$ cat config.mk
export PLATFORM = ihp-sg13g2
export DESIGN_NAME = mem_req_arbiter
export DESIGN_NICKNAME = d
export VERILOG_FILES = /design/src/rtl/mem_req_arbiter_pkg.sv /design/src/rtl/mem_req_arbiter_owner_fifo.sv /design/src/rtl/mem_req_arbiter.sv
export SDC_FILE = /design/constraint.sdc
export NUM_CORES = 1
export LEC_CHECK = 0
export BUFFER_PORTS_ARGS = -buffer_cell sg13g2_buf_4
export CORE_ASPECT_RATIO = 0.6
export CORE_MARGIN = 20
export CORE_UTILIZATION = 25
export CTS_BUF_LIST = sg13g2_buf_8 sg13g2_buf_16
export DETAILED_ROUTE_END_ITERATION = 10
export MAX_ROUTING_LAYER = Metal4
export PLACE_DENSITY = 0.69
export SETUP_SLACK_MARGIN = 0.5
export SYNTH_ARGS = -nofsm -noshare
export SYNTH_HDL_FRONTEND = slang
export SYNTH_SLANG_ARGS = --single-unit
export TNS_END_PERCENT = 20
$ cat constraint.sdc
create_clock -name clk -period 2.5 [get_ports clk]
set_clock_uncertainty 0.15 [all_clocks]
set_input_delay 0.5 -clock clk [delete_from_list [all_inputs] [get_ports clk]]
set_output_delay 0.5 -clock clk [all_outputs]
set_load 0.05 [all_outputs]
$ cat src/rtl/mem_req_arbiter_pkg.sv
// Shared types for the memory request arbiter.
// Owner tags and access-size encodings.
package mem_req_arbiter_pkg;

  typedef enum logic {
    SRC_INST = 1'b0,
    SRC_DATA = 1'b1
  } mem_src_t;

  localparam logic [1:0] MEM_SIZE_B = 2'd0;
  localparam logic [1:0] MEM_SIZE_H = 2'd1;
  localparam logic [1:0] MEM_SIZE_W = 2'd2;

endpackage

$ cat src/rtl/mem_req_arbiter_owner_fifo.sv
// 1-bit owner FIFO: records who issued each accepted request.
// Ports: clk, reset, push/push_src, pop, head, full, empty.
import mem_req_arbiter_pkg::*;

module owner_fifo #(
  parameter int DEPTH = 4
) (
  input  logic     clk,
  input  logic     reset,
  input  logic     push,
  input  mem_src_t push_src,
  input  logic     pop,
  output mem_src_t head,
  output logic     full,
  output logic     empty
);

  localparam int AW = $clog2(DEPTH);

  logic [DEPTH-1:0] mem;
  logic [AW-1:0]    wr_ptr;
  logic [AW-1:0]    rd_ptr;
  logic [AW:0]      cnt;
  logic             push_e;
  logic             pop_e;

  assign full   = (cnt == (AW+1)'(DEPTH));
  assign empty  = (cnt == '0);
  assign push_e = push & ~full;
  assign pop_e  = pop & ~empty;
  assign head   = mem_src_t'(mem[rd_ptr]);

  always_ff @(posedge clk or posedge reset) begin
    if (reset) begin
      mem    <= '0;
      wr_ptr <= '0;
      rd_ptr <= '0;
      cnt    <= '0;
    end else begin
      if (push_e) begin
        mem[wr_ptr] <= push_src;
        wr_ptr      <= wr_ptr + 1'b1;
      end
      if (pop_e)
        rd_ptr <= rd_ptr + 1'b1;
      unique case ({push_e, pop_e})
        2'b10:   cnt <= cnt + 1'b1;
        2'b01:   cnt <= cnt - 1'b1;
        default: cnt <= cnt;
      endcase
    end
  end

endmodule

$ cat src/rtl/mem_req_arbiter.sv
// Shares one downstream req/addr_ok/data_ok port between fetch and data.
// Ports: i_* fetch side, d_* data side, m_* downstream, proto_err sticky.
import mem_req_arbiter_pkg::*;

module mem_req_arbiter #(
  parameter int DATA_W          = 32,
  parameter int MAX_OUTSTANDING = 4,
  parameter int STARVE_LIMIT    = 8
) (
  input  logic              clk,
  input  logic              reset,
  input  logic              i_req,
  input  logic [31:0]       i_addr,
  output logic              i_addr_ok,
  output logic              i_data_ok,
  output logic [DATA_W-1:0] i_rdata,
  input  logic              d_req,
  input  logic              d_wr,
  input  logic [1:0]        d_size,
  input  logic [3:0]        d_wstrb,
  input  logic [31:0]       d_addr,
  input  logic [DATA_W-1:0] d_wdata,
  output logic              d_addr_ok,
  output logic              d_data_ok,
  output logic [DATA_W-1:0] d_rdata,
  output logic              m_req,
  output logic              m_wr,
  output logic [1:0]        m_size,
  output logic [3:0]        m_wstrb,
  output logic [31:0]       m_addr,
  output logic [DATA_W-1:0] m_wdata,
  input  logic              m_addr_ok,
  input  logic              m_data_ok,
  input  logic [DATA_W-1:0] m_rdata,
  output logic              proto_err
);

  localparam logic [7:0] LIMIT = 8'(STARVE_LIMIT);

  logic       run;
  logic       grant_inst;
  logic       grant_data;
  logic       accept;
  logic       q_full;
  logic       q_empty;
  mem_src_t   q_head;
  mem_src_t   push_src;
  logic [7:0] starve_cnt;

  // Outputs are forced low the instant reset rises, not at the next edge.
  assign run = ~reset;

  assign grant_inst = run & i_req
                    & (~d_req | (starve_cnt == LIMIT));
  assign grant_data = run & d_req & ~grant_inst;

  assign m_req  = run & (i_req | d_req) & ~q_full;
  assign accept = m_req & m_addr_ok;

  assign i_addr_ok = accept & grant_inst;
  assign d_addr_ok = accept & grant_data;

  assign push_src = grant_inst ? SRC_INST : SRC_DATA;

  always_comb begin
    m_wr    = 1'b0;
    m_size  = 2'd0;
    m_wstrb = 4'd0;
    m_addr  = 32'd0;
    m_wdata = '0;
    unique case (1'b1)
      grant_inst: begin
        m_size = MEM_SIZE_W;
        m_addr = i_addr;
      end
      grant_data: begin
        m_wr    = d_wr;
        m_size  = d_size;
        m_wstrb = d_wstrb;
        m_addr  = d_addr;
        m_wdata = d_wdata;
      end
      default: ;
    endcase
  end

  owner_fifo #(
    .DEPTH(MAX_OUTSTANDING)
  ) u_owner_fifo (
    .clk     (clk),
    .reset   (reset),
    .push    (accept),
    .push_src(push_src),
    .pop     (m_data_ok),
    .head    (q_head),
    .full    (q_full),
    .empty   (q_empty)
  );

  assign i_data_ok = run & m_data_ok & ~q_empty
                   & (q_head == SRC_INST);
  assign d_data_ok = run & m_data_ok & ~q_empty
                   & (q_head == SRC_DATA);
  assign i_rdata   = run ? m_rdata : '0;
  assign d_rdata   = run ? m_rdata : '0;

  always_ff @(posedge clk or posedge reset) begin
    if (reset) begin
      starve_cnt <= 8'd0;
    end else if (accept) begin
      if (grant_data & i_req) begin
        if (starve_cnt != LIMIT)
          starve_cnt <= starve_cnt + 8'd1;
      end else begin
        starve_cnt <= 8'd0;
      end
    end
  end

  // Orphan response: nothing outstanding to route it to.
  always_ff @(posedge clk or posedge reset) begin
    if (reset)
      proto_err <= 1'b0;
    else if (m_data_ok & q_empty)
      proto_err <= 1'b1;
  end

endmodule

**Word-level counts from Yosys, hierarchy flattened**

Cells that the tools add are included.

- Bits in registers: 20
- Input bits: 141
- Output and inout bits: 141
- Logic and storage cells: 64

- $add $sub $neg: 5
- Magnitude comparators: 3
- Eq/ne operators: 6
- Muxes and demuxes: 15
- Bitwise gates (word level): 25
- Reductions and logical operators: 4

Operators with widths:

| operator | count |
|---|---|
| $mux 32 | 2 |
| $pmux 32 s2 | 1 |
| $and 1x1->1 | 17 |
| $mux 8 | 2 |
| $add 8x1->8 const B | 1 |
| $eq 8x4->1 const B | 1 |
| $ne 8x4->1 const B | 1 |
| $lt 2x3->1 const B | 2 |
| $not 1->1 | 6 |
| $pmux 3 s2 | 1 |
| $add 2x1->2 const B | 2 |
| $bwmux 4 | 1 |
| $mux 1 | 4 |
| $mux 4 | 1 |
| $pmux 2 s2 | 1 |
| $add 3x1->3 const B | 1 |
| $eq 3x3->1 const B | 1 |
| $logic_not 3->1 | 1 |
| $sub 3x1->3 const B | 1 |
| $bmux 1 s2 | 1 |
| $demux 1 s2 | 1 |
| $eq 2x1->1 const B | 1 |
| $eq 2x2->1 const B | 1 |
| $ge 2x1->1 const B | 1 |
| 5 further kinds | 6 |

**Logic depth before layout (Yosys ltp)**

Gate-level depths: netlist (run 1).

- Depth after elaboration: 8
- Depth in mapped cells: 7
- Mapped depth without buffers: 5

**Cells and area by module**

From an unflattened synthesis (run 1), not the netlist that was laid out.

- Cell total of the unflattened synthesis: 357
- Area total of the unflattened synthesis: 4006.2 um2

By module, submodules not included:

| module | instances | cells an instance | area each (um2) | sequential area each (um2) |
|---|---|---|---|---|
| mem_req_arbiter | 1 | 306 | 2981.1 | 440.9 |
| owner_fifo | 1 | 51 | 1025.1 | 538.9 |

**Worst setup path after synthesis (run 1)**

Ideal clock, no wire load.

- Path type: input-to-output
- From: in i_req
- To: out i_addr_ok
- Arrival time: 1.819 ns
- Required time: 1.850 ns
- Slack: 0.031 ns
- Cell stages on the path: 5
- Path buffers: 1
- Cells stage by stage: inv_1 a221oi_1 nand2_1 buf_2 nor2_1

- Longest elaborated chain between the ends: 5
- Elaborated cells on any way between the ends: 7
- Those cells by class: bitwise (7)

Ends and longest elaborated chain:

| element | RTL line | source |
|---|---|---|
| start, declared | mem_req_arbiter.sv:12 | `input logic i_req,` |
| $or 1x1->1 | mem_req_arbiter.sv:57 | `assign m_req = run & (i_req \| d_req) & ~q_full;` |
| $and 1x1->1 (2 in a row) | mem_req_arbiter.sv:57 |  |
| named net m_req | mem_req_arbiter.sv:26 | `output logic m_req,` |
| $and 1x1->1 | mem_req_arbiter.sv:58 | `assign accept = m_req & m_addr_ok;` |
| $and 1x1->1 | mem_req_arbiter.sv:60 | `assign i_addr_ok = accept & grant_inst;` |
| end, declared | mem_req_arbiter.sv:14 | `output logic i_addr_ok,` |

The timed path passes the listed nets, and every way through them passes these cells.

**Final worst setup path (run 1)**

- From: in d_req
- To: out m_wdata[9]

- Longest elaborated chain between the ends: 6
- Elaborated cells on any way between the ends: 7
- Those cells by class: mux (1); bitwise (6)

Ends and longest elaborated chain:

| element | RTL line | source |
|---|---|---|
| start, declared | mem_req_arbiter.sv:17 | `input logic d_req,` |
| $not 1->1 | mem_req_arbiter.sv:54 | `& (~d_req \| (starve_cnt == LIMIT));` |
| $or 1x1->1 | mem_req_arbiter.sv:54 |  |
| $and 1x1->1 | mem_req_arbiter.sv:54 |  |
| $not 1->1 | mem_req_arbiter.sv:55 | `assign grant_data = run & d_req & ~grant_inst;` |
| $and 1x1->1 * | mem_req_arbiter.sv:55 |  |
| $mux 32 * | mem_req_arbiter.sv:71 | `unique case (1'b1)` |
| end, declared | mem_req_arbiter.sv:31 | `output logic [DATA_W-1:0] m_wdata,` |

Every way passes the cells marked *; elsewhere a longest branch is shown, timed or not.

==> results of run 1 <==
[sequential cells by signal (all words and copies together) (netlist names)]
signal	cells
u_owner_fifo.rd_ptr	2
proto_err	1
u_owner_fifo.cnt	3
u_owner_fifo.mem	4
u_owner_fifo.wr_ptr	2
starve_cnt	8
[worst reg2reg max path, stage delays in order (launching register included)]
cell and delay [ns]:
sg13g2_dfrbpq_1 0.24, sg13g2_nor2_1 0.09, sg13g2_a221oi_1 0.23, sg13g2_buf_1 0.16
sg13g2_buf_1 0.19, sg13g2_nor2b_1 0.20, sg13g2_a21o_1 0.15, sg13g2_xor2_1 0.09
[area by class of cell]
cell class	instances	area (um2)	area share
flip-flops and latches	20	987	0.123
multi-input cells	190	1950	0.244
repair buffers	321	4700	0.587
inverters	37	243	0.0304
clock buffers	5	118	0.0147
[cells by family after synthesis]
kind of cell	count (synthesis)	synth area share
XOR/XNOR	7	0.0285
AO/OA/AOI/OAI	58	0.180
flip-flops	20	0.275
AND/OR/NAND/NOR	122	0.312
multiplexers	3	0.0209
buffers and inverters	86	0.183
[power by group through the flow]
stage          clock network [mW]  logic (mW)  registers, mW
2_1_floorplan                   0       0.392          0.589
3_3_place_gp                    0       0.668          0.602
3_5_place_dp                    0       0.675          0.604
4_1_cts                     0.231       0.680          0.600
5_1_grt                     0.240       0.744          0.609
6_report                    0.224       0.705          0.600
[Yosys cell counts, types with 2 or more instances]
library cell	count
sg13g2_buf_1	38
sg13g2_nand2_1	12
sg13g2_a21oi_1	3
sg13g2_inv_1	37
sg13g2_buf_4	3
sg13g2_nor3_1	6
sg13g2_xnor2_1	4
sg13g2_nor4_1	4
sg13g2_o21ai_1	7
sg13g2_nor2_1	7
sg13g2_dfrbpq_1	20
sg13g2_a21o_1	11
sg13g2_nand3_1	4
sg13g2_nor2b_1	36
sg13g2_mux2_1	2
sg13g2_nand3b_1	2
sg13g2_a22oi_1	34
sg13g2_xor2_1	3
sg13g2_buf_8	4
sg13g2_nand2b_1	5
sg13g2_buf_2	4
sg13g2_and2_1	41
sg13g2_a221oi_1	2
sg13g2_nand4_1	2
[path summary, 6_finish.rpt]
kind	startpoint	end	slack (ns)	depth (start not counted)
worst max-delay path	d_req	m_wdata[9]	0.49	8
worst min-delay path	u_owner_fifo.rd_ptr[1]	u_owner_fifo.rd_ptr[1]	0.13	1
worst max register to register	u_owner_fifo.cnt[0]	u_owner_fifo.cnt[1]	0.88	7
worst min register to register	u_owner_fifo.rd_ptr[1]	u_owner_fifo.rd_ptr[1]	0.13	1
max in group asynchronous	reset	starve_cnt[2]	1.37	4
min in group asynchronous	reset	u_owner_fifo.cnt[1]	0.43	2
[layer usage]
metal,up-vias,wire [um],global-route usage,share of wire
Metal2,1299,11000,0.235,0.61
Metal5,-,0,-,0
Metal3,45,6720,0.126,0.38
Metal1,1519,-,-,-
Metal4,0,185,0.00104,0.010
[stage by stage]
| stage | setup WS [ns] | util | power [mW] | cell area, um2 | hold slack, ns |
|---|---|---|---|---|---|
| floorplan | 0.230 | - | 0.981 | 3630 | 0.112 |
| global placement | 0.359 | 0.558 | 1.27 | 7460 | 0.126 |
| detailed placement | 0.303 | 0.558 | 1.28 | 7460 | 0.130 |
| CTS | 0.476 | 0.572 | 1.51 | 7640 | 0.137 |
| global route | 0.449 | 0.599 | 1.59 | 8000 | 0.147 |
| finish | 0.494 | 0.599 | 1.53 | 8000 | 0.135 |
[repair_timing]
| action | 4_1_cts | 5_1_grt |
|---|---|---|
| setup endpoints to repair | 70 | 77 |
| hold endpoints to repair | 0 | 0 |
| resized for setup | 11 | 43 |
| pin swaps | 3 | 14 |
| setup buffers | 4 | 7 |
==> report_table.html, run 1 <==
<table>
<tr><th>Metric</th><th>Value</th></tr>
<tr><th colspan="2">Global routing</th></tr>
<tr><td>Maximum number of pins on one net before global-route repair</td><td>9</td></tr>
<tr><td>Total GRT Usage</td><td>0.121</td></tr>
<tr><td>Wire length of the first global-routing pass</td><td>24.6 mm</td></tr>
<tr><td>Overflow left after global routing</td><td>0</td></tr>
<tr><td>Via count of the first global-routing pass</td><td>3003</td></tr>
<tr><td>Initial antenna violation count</td><td>0</td></tr>
<tr><th colspan="2">Setup path</th></tr>
<tr><td>Most frequent cell on the critical path</td><td>sg13g2_buf_4</td></tr>
<tr><td>Required time of the critical path</td><td>1.85 ns</td></tr>
<tr><td>Critical Path Start Type</td><td>primary input</td></tr>
<tr><td>Critical Path Max Stage Delay</td><td>0.18 ns</td></tr>
<tr><td>Critical path buffers and inverters</td><td>5</td></tr>
<tr><td>Crit path capture type</td><td>output port</td></tr>
<tr><td>Cells along the critical path</td><td>buf_4 -&gt; inv_8 -&gt; nor2_2 -&gt; and2_2 -&gt; buf_8 -&gt; buf_2 -&gt; and2_1 -&gt; buf_4</td></tr>
<tr><td>Type of the setup path with the least slack</td><td>primary input to output port</td></tr>
<tr><td>Data arrival time of the worst path</td><td>1.36 ns</td></tr>
<tr><td>Worst-path cell with the longest stage delay</td><td>sg13g2_and2_2</td></tr>
<tr><td>Crit path max-delay family</td><td>buffers and inverters</td></tr>
<tr><td>Critical path fanouts, max</td><td>8</td></tr>
<tr><th colspan="2">Final layout</th></tr>
<tr><td>Antenna cells</td><td>0</td></tr>
<tr><td>Final Net Count</td><td>716</td></tr>
<tr><td>Number of non-filler instances in the completed layout</td><td>573</td></tr>
<tr><td>Area growth, synth to finish</td><td>124%</td></tr>
<tr><td>Commonest cells after routing, fill and taps aside</td><td>sg13g2_buf_4, sg13g2_and2_1, sg13g2_nor2b_1, sg13g2_a22oi_1, sg13g2_buf_8</td></tr>
<tr><td>Most common cell after layout, fill and taps aside</td><td>sg13g2_buf_4</td></tr>
<tr><td>Filler instances</td><td>718</td></tr>
<tr><td>Share of cells above drive strength 1</td><td>0.578</td></tr>
<tr><th colspan="2">Drt</th></tr>
<tr><td>Number of nets still failing antenna checks after routing</td><td>0</td></tr>
<tr><td>Wire length after detailed routing</td><td>17.9 mm</td></tr>
<tr><td>Number of detailed-routing iterations run before antenna repair</td><td>4</td></tr>
<tr><td>Number of vias per cell after detailed routing</td><td>5.00</td></tr>
<tr><td>Via count of the routed design</td><td>2863</td></tr>
<tr><td>Post-DR wirelength/cell</td><td>31.2 um</td></tr>
<tr><td>Number of DRC markers after the initial detailed-route iteration</td><td>178</td></tr>
<tr><td>DRC violation count after routing</td><td>0</td></tr>
<tr><th colspan="2">STA</th></tr>
<tr><td>Final period utilization</td><td>0.802</td></tr>
<tr><td>Hold Vio Cnt, Final</td><td>0</td></tr>
<tr><td>Pin slew with the least headroom to its limit</td><td>0.232 ns</td></tr>
<tr><td>Final setup TNS</td><td>0 ns</td></tr>
<tr><td>Maximum frequency from static timing analysis</td><td>499 MHz</td></tr>
<tr><td>Total count of max-transition violations in the final report</td><td>0</td></tr>
<tr><td>Clock period minus worst slack</td><td>2.01 ns</td></tr>
<tr><td>Max transition margin</td><td>0.907</td></tr>
<tr><td>Max-fanout violation count</td><td>0</td></tr>
<tr><td>RSZ-0062 raised after global routing</td><td>yes</td></tr>
<tr><td>Total setup violations reported at the end of the flow</td><td>0</td></tr>
<tr><th colspan="2">Die</th></tr>
<tr><td>Chip height</td><td>132 um</td></tr>
<tr><td>Die extent in x</td><td>194 um</td></tr>
<tr><td>Starting Density</td><td>0.267</td></tr>
<tr><td>Placeable Area</td><td>13400 um2</td></tr>
<tr><td>Top-level I/O count</td><td>282</td></tr>
<tr><td>Number of placement rows</td><td>23</td></tr>
<tr><td>Number of tap cells added at floorplan</td><td>0</td></tr>
<tr><td>Die Outline Area</td><td>25700 um2</td></tr>
<tr><th colspan="2">Synth</th></tr>
<tr><td>Number of cells produced by synthesis</td><td>296</td></tr>
<tr><td>Most common flop cell mapped by yosys</td><td>sg13g2_dfrbpq_1</td></tr>
<tr><td>Mean instance size in the synthesized netlist</td><td>12.0 um2</td></tr>
<tr><td>Count of different cell masters after synthesis</td><td>29</td></tr>
<tr><td>Synth area leaders</td><td>sg13g2_dfrbpq_1, sg13g2_and2_1, sg13g2_a22oi_1</td></tr>
<tr><td>Synth warnings</td><td>1</td></tr>
<tr><td>Nets in the synthesized netlist</td><td>437</td></tr>
<tr><td>Area share of the leading cell type in the synthesized netlist</td><td>0.275</td></tr>
<tr><td>Part of the Yosys area used for sequential elements</td><td>0.275</td></tr>
<tr><td>Post-Syn Area</td><td>3560 um2</td></tr>
<tr><td>Cell type contributing the most total cell area after synthesis</td><td>sg13g2_dfrbpq_1</td></tr>
<tr><td>Yosys reg bits</td><td>20</td></tr>
<tr><th colspan="2">CTS</th></tr>
<tr><td>Depth of the CTS H-tree</td><td>2</td></tr>
<tr><td>CTS max path bufs</td><td>2</td></tr>
<tr><td>Clock transition at path regs</td><td>0.02 ns</td></tr>
<tr><td>TritonCTS Buffers</td><td>5</td></tr>
<tr><td>Clock tree from TritonCTS</td><td>built</td></tr>
<tr><td>Number of clock sinks</td><td>20</td></tr>
<tr><td>CTS root buf</td><td>sg13g2_buf_8</td></tr>
<tr><td>Post-CTS Hold Buffers</td><td>0</td></tr>
<tr><td>Insertion delay to the later sink of the worst-skew pair</td><td>0.14 ns</td></tr>
<tr><th colspan="2">Pwr</th></tr>
<tr><td>Clk network pwr share</td><td>0.146</td></tr>
<tr><td>Largest voltage drop on the vdd net</td><td>0.00237 V</td></tr>
<tr><td>Leak</td><td>435 nW</td></tr>
<tr><td>Logic gate share of total power</td><td>0.461</td></tr>
<tr><td>Net switching fraction of the power</td><td>0.316</td></tr>
<tr><td>Reg power frac</td><td>0.392</td></tr>
<tr><td>Internal power consumption</td><td>1.04 mW</td></tr>
<tr><td>Switch Pwr</td><td>484 uW</td></tr>
<tr><td>Power density over cell area</td><td>191 nW/um2</td></tr>
<tr><th colspan="2">Place</th></tr>
<tr><td>Number of input and output port buffers inserted</td><td>281</td></tr>
<tr><td>Final HPWL DP</td><td>16.2 mm</td></tr>
<tr><td>GPL Wtd Cong</td><td>0.827</td></tr>
<tr><td>Number of cells after detailed placement</td><td>557</td></tr>
<tr><th colspan="2">Min path</th></tr>
<tr><td>Worst Hold Class</td><td>register to register</td></tr>
<tr><th colspan="2">Run status</th></tr>
<tr><td>Result of the run</td><td>finished, final reports clean</td></tr>
<tr><th colspan="2">Run</th></tr>
<tr><td>Number of maximum-capacitance constraint violations</td><td>0</td></tr>
</table>
No activity file was read; power rests on OpenSTA's default activity.
==> run 2: changes to the inputs <==
- PLACE_DENSITY: 0.69 -> 0.72
- clock period: 2.5 -> 1.8 ns (I/O delays scaled with it)
==> run 2 against run 1 <==
Worst setup slack worse by 0.40 ns. Global-route usage is 0.57 points higher. Clock power is 52% higher. Flip-flop and latch count stayed put. Worst hold slack better by 0.0029 ns. Critical path depth stayed put. Routed wire length is 13% higher. Cell count is 0.70% higher.
==> report_table.html, run 2 (same netlist as run 1, synthesis figures left out) <==
<table>
<tr><th>Metric</th><th>Value</th></tr>
<tr><th colspan="2">Die</th></tr>
<tr><td>Placeable Area</td><td>13400 um2 (unchanged)</td></tr>
<tr><td>Starting Density</td><td>0.267 (unchanged)</td></tr>
<tr><td>Number of placement rows</td><td>23 (unchanged)</td></tr>
<tr><td>Number of tap cells added at floorplan</td><td>0 (unchanged)</td></tr>
<tr><td>Top-level I/O count</td><td>282 (unchanged)</td></tr>
<tr><td>Die extent in x</td><td>194 um (unchanged)</td></tr>
<tr><td>Die Outline Area</td><td>25700 um2 (unchanged)</td></tr>
<tr><td>Chip height</td><td>132 um (unchanged)</td></tr>
<tr><th colspan="2">STA</th></tr>
<tr><td>Clock period minus worst slack</td><td>1.71 ns</td></tr>
<tr><td>Maximum frequency from static timing analysis</td><td>586 MHz</td></tr>
<tr><td>Max transition margin</td><td>0.873 (-0.0340)</td></tr>
<tr><td>Final period utilization</td><td>0.948</td></tr>
<tr><td>Total setup violations reported at the end of the flow</td><td>0 (unchanged)</td></tr>
<tr><td>Total count of max-transition violations in the final report</td><td>0 (unchanged)</td></tr>
<tr><td>RSZ-0062 raised after global routing</td><td>yes</td></tr>
<tr><td>Max-fanout violation count</td><td>0 (unchanged)</td></tr>
<tr><td>Hold Vio Cnt, Final</td><td>0 (unchanged)</td></tr>
<tr><td>Pin slew with the least headroom to its limit</td><td>0.317 ns (+0.0854 ns)</td></tr>
<tr><th colspan="2">Setup path</th></tr>
<tr><td>R2R Path Start</td><td>u_owner_fifo.cnt[1]</td></tr>
<tr><td>Data arrival time of the worst path</td><td>1.20 ns (-0.16 ns)</td></tr>
<tr><td>Critical path fanouts, max</td><td>7 (-1)</td></tr>
<tr><td>Critical Path Start Type</td><td>register</td></tr>
<tr><td>Most frequent cell on the critical path</td><td>sg13g2_buf_8</td></tr>
<tr><td>Critical Path Max Stage Delay</td><td>0.19 ns (about the same)</td></tr>
<tr><td>R2R Path End</td><td>u_owner_fifo.cnt[1]</td></tr>
<tr><td>Depth of the worst register-to-register path</td><td>6 (-1)</td></tr>
<tr><td>Cells along the critical path</td><td>nor4_2 -&gt; nand4_1 -&gt; and2_2 -&gt; buf_8 -&gt; buf_8 -&gt; a22oi_1 -&gt; inv_2 -&gt; buf_8</td></tr>
<tr><td>Type of the setup path with the least slack</td><td>register to output port</td></tr>
<tr><td>Origin of the worst setup path</td><td>starve_cnt[5]</td></tr>
<tr><td>Required time of the critical path</td><td>1.29 ns (-0.56 ns)</td></tr>
<tr><td>Flop2flop setup slack</td><td>0.46 ns (-0.42 ns)</td></tr>
<tr><td>Worst-path cell with the longest stage delay</td><td>sg13g2_dfrbpq_2</td></tr>
<tr><td>Crit path capture type</td><td>output port</td></tr>
<tr><th colspan="2">CTS</th></tr>
<tr><td>CTS max path bufs</td><td>2 (unchanged)</td></tr>
<tr><td>Number of clock sinks</td><td>20 (unchanged)</td></tr>
<tr><td>Clock tree from TritonCTS</td><td>built</td></tr>
<tr><td>CTS root buf</td><td>sg13g2_buf_8</td></tr>
<tr><td>Depth of the CTS H-tree</td><td>2 (unchanged)</td></tr>
<tr><td>Insertion delay to the later sink of the worst-skew pair</td><td>0.14 ns (about the same)</td></tr>
<tr><td>Clock transition at path regs</td><td>0.03 ns (about the same)</td></tr>
<tr><td>TritonCTS Buffers</td><td>5 (unchanged)</td></tr>
<tr><th colspan="2">Final layout</th></tr>
<tr><td>Share of cells above drive strength 1</td><td>0.714 (+0.136)</td></tr>
<tr><td>Register with the most flip-flops</td><td>starve_cnt</td></tr>
<tr><td>Commonest cells after routing, fill and taps aside</td><td>sg13g2_buf_4, sg13g2_buf_8, sg13g2_and2_1</td></tr>
<tr><td>Number of non-filler instances in the completed layout</td><td>577 (+0.70%)</td></tr>
<tr><td>Antenna cells</td><td>0 (unchanged)</td></tr>
<tr><td>Area growth, synth to finish</td><td>170%</td></tr>
<tr><td>Share of the core filled with cells in the final layout</td><td>0.722 (+0.123)</td></tr>
<tr><td>Largest register FFs</td><td>8 (unchanged)</td></tr>
<tr><td>Largest registers ranked by flip-flop count</td><td>starve_cnt (8), u_owner_fifo.mem (4), u_owner_fifo.cnt (3)</td></tr>
<tr><td>Most common cell after layout, fill and taps aside</td><td>sg13g2_buf_4</td></tr>
<tr><td>Final Net Count</td><td>717 (+0.14%)</td></tr>
<tr><th colspan="2">Global routing</th></tr>
<tr><td>Initial antenna violation count</td><td>0 (unchanged)</td></tr>
<tr><td>Overflow left after global routing</td><td>0 (unchanged)</td></tr>
<tr><td>Via count of the first global-routing pass</td><td>3143 (+4.7%)</td></tr>
<tr><td>Total GRT Usage</td><td>0.127 (+0.00567)</td></tr>
<tr><td>Maximum number of pins on one net before global-route repair</td><td>9 (unchanged)</td></tr>
<tr><td>Wire length of the first global-routing pass</td><td>25.6 mm (+4.3%)</td></tr>
<tr><th colspan="2">Drt</th></tr>
<tr><td>Via count of the routed design</td><td>2996 (+4.6%)</td></tr>
<tr><td>DRC violation count after routing</td><td>0 (unchanged)</td></tr>
<tr><td>Number of detailed-routing iterations run before antenna repair</td><td>4 (unchanged)</td></tr>
<tr><td>Number of DRC markers after the initial detailed-route iteration</td><td>182 (+2.2%)</td></tr>
<tr><td>Post-DR wirelength/cell</td><td>34.9 um (+12%)</td></tr>
<tr><td>Wire length after detailed routing</td><td>20.1 mm (+13%)</td></tr>
<tr><td>Number of vias per cell after detailed routing</td><td>5.19 (+3.9%)</td></tr>
<tr><td>Number of nets still failing antenna checks after routing</td><td>0 (unchanged)</td></tr>
<tr><th colspan="2">Pwr</th></tr>
<tr><td>Largest voltage drop on the vdd net</td><td>0.00261 V (+10%)</td></tr>
<tr><td>Leak</td><td>394 nW (-9.4%)</td></tr>
<tr><td>Power density over cell area</td><td>249 nW/um2 (+30%)</td></tr>
<tr><td>Total Power Consumption</td><td>2.40 mW (+57%)</td></tr>
<tr><th colspan="2">Place</th></tr>
<tr><td>Number of input and output port buffers inserted</td><td>281 (unchanged)</td></tr>
<tr><td>Number of cells after detailed placement</td><td>562 (+0.90%)</td></tr>
<tr><td>Final HPWL DP</td><td>16.5 mm (+1.8%)</td></tr>
<tr><td>GPL Wtd Cong</td><td>0.654 (-21%)</td></tr>
<tr><th colspan="2">Run</th></tr>
<tr><td>Number of maximum-capacitance constraint violations</td><td>0 (unchanged)</td></tr>
<tr><th colspan="2">Run status</th></tr>
<tr><td>Result of the run</td><td>finished, final reports clean</td></tr>
<tr><th colspan="2">Min path</th></tr>
<tr><td>Worst Hold Class</td><td>register to register</td></tr>
<tr><td>Min-Delay Path Depth</td><td>1 (unchanged)</td></tr>
<tr><td>Hold-critical path endpoint</td><td>u_owner_fifo.rd_ptr[1]</td></tr>
<tr><td>Worst Min Path Start</td><td>u_owner_fifo.rd_ptr[1]</td></tr>
</table>
run 2: how the worst max path moves through the flow:
stage / endpoint / slack, ns
global route: m_addr[9] / -0.008
global placement: m_addr[0] / 0.09
CTS: m_addr[26] / 0.07
floorplan: i_addr_ok / -0.19
finish: m_addr[14] / 0.09
detailed placement: m_wdata[31] / 0.07
run 2: stage by stage:
stage	setup slack, ns	hold WS (ns)	instance area (um2)	TNS, ns
after floorplan	-0.190	0.112	3700	-0.190
after global placement	0.0935	0.126	7630	0
after detailed placement	0.0709	0.132	7630	0
after CTS	0.0712	0.140	8250	0
after global routing	-0.00752	0.151	9640	-0.00918
final	0.0945	0.138	9640	0
run 2: worst max-delay path, delay by kind of cell (launching register included):
family                 cells  cell delay [ns]
flip-flops                 1             0.19
AO/OA/AOI/OAI              1             0.13
buffers and inverters      4             0.32
AND/OR/NAND/NOR            3             0.41
run 2: report_power, final:
group	switching (mW)	internal [mW]	total, mW
sequential	0.0841	0.763	0.847
combinational	0.555	0.662	1.22
clock	0.131	0.210	0.341
total	0.770	1.63	2.40
run 2: area by class of cell:
type | instances | area [um2]
repair buffers | 322 | 6040
inverters | 37 | 298
multi-input cells | 190 | 2170
clock buffers | 5 | 118
fillers | 581 | 3720
flip-flops and latches | 20 | 992
clock inverters | 3 | 16.3
run 2: per-layer routing:
metal,global-route usage,vias to the layer above,wire length [um]
Metal2,0.251,1416,12800
Metal1,-,1519,-
Metal3,0.124,61,6710
Metal4,0.00692,0,603
Metal5,-,-,0
run 2: repair_timing:
action	4_1_cts	5_1_grt
resized for setup	56	181
hold buffers	0	0
setup buffers	5	2
pin swaps	28	60
endpoints found under the setup margin	153	156
==> run 3: changes to the inputs <==
- CORE_ASPECT_RATIO: 0.6 -> 1.4
==> run 3 against run 2 <==
Core utilization is 0.46 points lower. Via count is 1.5% lower. Largest cell class unchanged. Non-clock buffer count is 10 higher. Clock power is 3% lower. Combinational power hardly changed. Clock-buffer cell count stayed put. Worst hold slack worse by 0.0042 ns. First-iteration DRC count is 13% lower.
==> report_table.html, run 3 (same netlist as run 1, synthesis figures left out) <==
<table>
<tr><th>Metric</th><th>Value</th></tr>
<tr><th colspan="2">Run status</th></tr>
<tr><td>Result of the run</td><td>finished, final reports clean</td></tr>
<tr><th colspan="2">STA</th></tr>
<tr><td>Max transition margin</td><td>0.868 (-0.00562)</td></tr>
<tr><td>RSZ-0062 raised after global routing</td><td>yes</td></tr>
<tr><td>Max-fanout violation count</td><td>0 (unchanged)</td></tr>
<tr><td>Hold Vio Cnt, Final</td><td>0 (unchanged)</td></tr>
<tr><td>Min setup slack post-route</td><td>0.0550 ns (-0.0395 ns)</td></tr>
<tr><td>Final setup TNS</td><td>0 ns (unchanged)</td></tr>
<tr><td>Pin slew with the least headroom to its limit</td><td>0.331 ns (+0.0141 ns)</td></tr>
<tr><td>Post-route worst hold slack</td><td>0.134 ns (-0.00421 ns)</td></tr>
<tr><td>Clock period minus worst slack</td><td>1.75 ns (+0.0395 ns)</td></tr>
<tr><td>Total setup violations reported at the end of the flow</td><td>0 (unchanged)</td></tr>
<tr><td>Final period utilization</td><td>0.969 (+0.0220)</td></tr>
<tr><td>Total count of max-transition violations in the final report</td><td>0 (unchanged)</td></tr>
<tr><td>Maximum frequency from static timing analysis</td><td>573 MHz (-2.3%)</td></tr>
<tr><th colspan="2">Global routing</th></tr>
<tr><td>Initial antenna violation count</td><td>0 (unchanged)</td></tr>
<tr><td>Maximum number of pins on one net before global-route repair</td><td>9 (unchanged)</td></tr>
<tr><td>Wire length of the first global-routing pass</td><td>25.0 mm (-2.4%)</td></tr>
<tr><td>Via count of the first global-routing pass</td><td>3079 (-2.0%)</td></tr>
<tr><td>Total GRT Usage</td><td>0.129 (+0.00197)</td></tr>
<tr><td>Overflow left after global routing</td><td>0 (unchanged)</td></tr>
<tr><th colspan="2">Setup path</th></tr>
<tr><td>Type of the setup path with the least slack</td><td>register to output port</td></tr>
<tr><td>Data arrival time of the worst path</td><td>1.24 ns (+0.04 ns)</td></tr>
<tr><td>Depth of the worst register-to-register path</td><td>8 (+2)</td></tr>
<tr><td>Origin of the worst setup path</td><td>starve_cnt[4]</td></tr>
<tr><td>Required time of the critical path</td><td>1.29 ns (about the same)</td></tr>
<tr><td>Number of gates on the worst path with buffers counted</td><td>8 (unchanged)</td></tr>
<tr><td>Most frequent cell on the critical path</td><td>sg13g2_buf_8</td></tr>
<tr><td>Crit path capture type</td><td>output port</td></tr>
<tr><td>Critical path fanouts, max</td><td>7 (unchanged)</td></tr>
<tr><td>Cells along the critical path</td><td>nor4_2 -&gt; nand3_1 -&gt; a21oi_2 -&gt; buf_8 -&gt; buf_1 -&gt; a22oi_1 -&gt; inv_2 -&gt; buf_8</td></tr>
<tr><td>Critical Path Max Stage Delay</td><td>0.18 ns (about the same)</td></tr>
<tr><td>Critical Path Start Type</td><td>register</td></tr>
<tr><td>R2R Path Start</td><td>starve_cnt[3]</td></tr>
<tr><td>Crit path max-delay family</td><td>buffers and inverters</td></tr>
<tr><td>Critical path buffers and inverters</td><td>4 (unchanged)</td></tr>
<tr><td>Worst-path cell with the longest stage delay</td><td>sg13g2_dfrbpq_2</td></tr>
<tr><th colspan="2">Place</th></tr>
<tr><td>Number of input and output port buffers inserted</td><td>281 (unchanged)</td></tr>
<tr><td>Placement-stage cell area</td><td>7600 um2 (-0.31%)</td></tr>
<tr><td>GPL Wtd Cong</td><td>0.871 (+33%)</td></tr>
<tr><td>Worst-case setup slack after placement</td><td>0.0483 ns (-0.0226 ns)</td></tr>
<tr><td>Final HPWL DP</td><td>15.7 mm (-4.7%)</td></tr>
<tr><td>Number of cells after detailed placement</td><td>565 (+0.53%)</td></tr>
<tr><th colspan="2">Die</th></tr>
<tr><td>Die extent in x</td><td>141 um (-27%)</td></tr>
<tr><td>Number of placement rows</td><td>36 (+57%)</td></tr>
<tr><td>Top-level I/O count</td><td>282 (unchanged)</td></tr>
<tr><td>Die Outline Area</td><td>25500 um2 (-0.69%)</td></tr>
<tr><td>Number of tap cells added at floorplan</td><td>0 (unchanged)</td></tr>
<tr><td>Starting Density</td><td>0.261 (-0.00582)</td></tr>
<tr><td>Placeable Area</td><td>13700 um2 (+2.2%)</td></tr>
<tr><td>Chip height</td><td>181 um (+37%)</td></tr>
<tr><th colspan="2">Drt</th></tr>
<tr><td>Number of nets still failing antenna checks after routing</td><td>0 (unchanged)</td></tr>
<tr><td>Via count of the routed design</td><td>2950 (-1.5%)</td></tr>
<tr><td>Wire length after detailed routing</td><td>20.2 mm (+0.38%)</td></tr>
<tr><td>Number of DRC markers after the initial detailed-route iteration</td><td>159 (-13%)</td></tr>
<tr><td>Post-DR wirelength/cell</td><td>34.4 um (-1.3%)</td></tr>
<tr><td>Number of vias per cell after detailed routing</td><td>5.03 (-3.2%)</td></tr>
<tr><td>DRC violation count after routing</td><td>0 (unchanged)</td></tr>
<tr><td>Number of detailed-routing iterations run before antenna repair</td><td>4 (unchanged)</td></tr>
<tr><th colspan="2">Final layout</th></tr>
<tr><td>Share of the core filled with cells in the final layout</td><td>0.717 (-0.00457)</td></tr>
<tr><td>Filler instances</td><td>582 (+0.17%)</td></tr>
<tr><td>Area growth, synth to finish</td><td>175%</td></tr>
<tr><td>Number of non-filler instances in the completed layout</td><td>587 (+1.7%)</td></tr>
<tr><td>Commonest cells after routing, fill and taps aside</td><td>sg13g2_buf_4, sg13g2_buf_8, sg13g2_and2_1</td></tr>
<tr><td>Antenna cells</td><td>0 (unchanged)</td></tr>
<tr><td>Footprint of the multi-input gates</td><td>2160 um2 (-0.83%)</td></tr>
<tr><td>Final Net Count</td><td>727 (+1.4%)</td></tr>
<tr><td>Largest registers ranked by flip-flop count</td><td>starve_cnt (8), u_owner_fifo.mem (4), u_owner_fifo.cnt (3)</td></tr>
<tr><td>Largest register FFs</td><td>8 (unchanged)</td></tr>
<tr><td>Share of cells above drive strength 1</td><td>0.710 (-0.00365)</td></tr>
<tr><td>Register with the most flip-flops</td><td>starve_cnt</td></tr>
<tr><td>Fin area</td><td>9790 um2 (+1.6%)</td></tr>
<tr><td>Area taken by flip-flops and latches</td><td>998 um2 (+0.55%)</td></tr>
<tr><td>Most common cell after layout, fill and taps aside</td><td>sg13g2_buf_4</td></tr>
<tr><th colspan="2">Pwr</th></tr>
<tr><td>Largest voltage drop on the vdd net</td><td>0.00271 V (+3.7%)</td></tr>
<tr><td>Leak</td><td>411 nW (+4.2%)</td></tr>
<tr><td>Total Power Consumption</td><td>2.41 mW (+0.34%)</td></tr>
<tr><td>Power density over cell area</td><td>246 nW/um2 (-1.2%)</td></tr>
<tr><th colspan="2">Min path</th></tr>
<tr><td>Worst Min Path Start</td><td>proto_err</td></tr>
<tr><td>Min-Delay Path Depth</td><td>1 (unchanged)</td></tr>
<tr><td>Worst Hold Class</td><td>register to register</td></tr>
<tr><th colspan="2">CTS</th></tr>
<tr><td>Clock transition at path regs</td><td>0.03 ns (about the same)</td></tr>
<tr><td>TritonCTS Buffers</td><td>5 (unchanged)</td></tr>
<tr><td>CTS max path bufs</td><td>2 (unchanged)</td></tr>
<tr><td>Number of clock sinks</td><td>20 (unchanged)</td></tr>
<tr><td>CTS root buf</td><td>sg13g2_buf_8</td></tr>
<tr><td>Post-CTS Hold Buffers</td><td>0 (unchanged)</td></tr>
<tr><td>Insertion delay to the later sink of the worst-skew pair</td><td>0.14 ns (about the same)</td></tr>
<tr><td>Clock tree from TritonCTS</td><td>built</td></tr>
<tr><td>Depth of the CTS H-tree</td><td>2 (unchanged)</td></tr>
<tr><th colspan="2">Run</th></tr>
<tr><td>Number of maximum-capacitance constraint violations</td><td>0 (unchanged)</td></tr>
</table>
[run 3: cell types whose count changed in the layout (fill, tap and decap cells not counted), sizes merged]
cell  before  now
buf      327  337
[run 3: worst paths after layout]
check	endpoint	slack [ns]
setup / recovery	m_addr[14]	0.05
hold / removal	proto_err	0.13
setup reg to reg	starve_cnt[4]	0.40
hold reg to reg	proto_err	0.13
max in group asynchronous	starve_cnt[6]	0.68
min in group asynchronous	u_owner_fifo.cnt[1]	0.51
[run 3: repair_timing]
action / in CTS / in global routing
cloned: 0 / 0
endpoints found under the setup margin: 156 / 157
gates resized for setup: 55 / 197
endpoints found under the hold margin: 0 / 0
setup buffers: 11 / 3
pin swaps: 27 / 62
[run 3: metal layers]
| metal | vias up | GRT usage | wire [um] |
|---|---|---|---|
| Metal5 | - | - | 0 |
| Metal4 | 0 | 0 | 233 |
| Metal3 | 47 | 0.176 | 10600 |
| Metal2 | 1363 | 0.196 | 9390 |
| Metal1 | 1540 | - | - |
[run 3: power by group]
part           switching (mW)  internal (mW)
logic                   0.560          0.673
clock network           0.120          0.210
registers              0.0840          0.765
total                   0.764           1.65
[run 3: cell type report]
| class | count | area share |
|---|---|---|
| Timing Repair Buffer | 332 | 0.633 |
| Multi-Input combinational cell | 190 | 0.220 |
| Sequential cell | 20 | 0.102 |
| Inverter | 37 | 0.0308 |
| Clock buffer | 5 | 0.0120 |
| Clock inverter | 3 | 0.00167 |
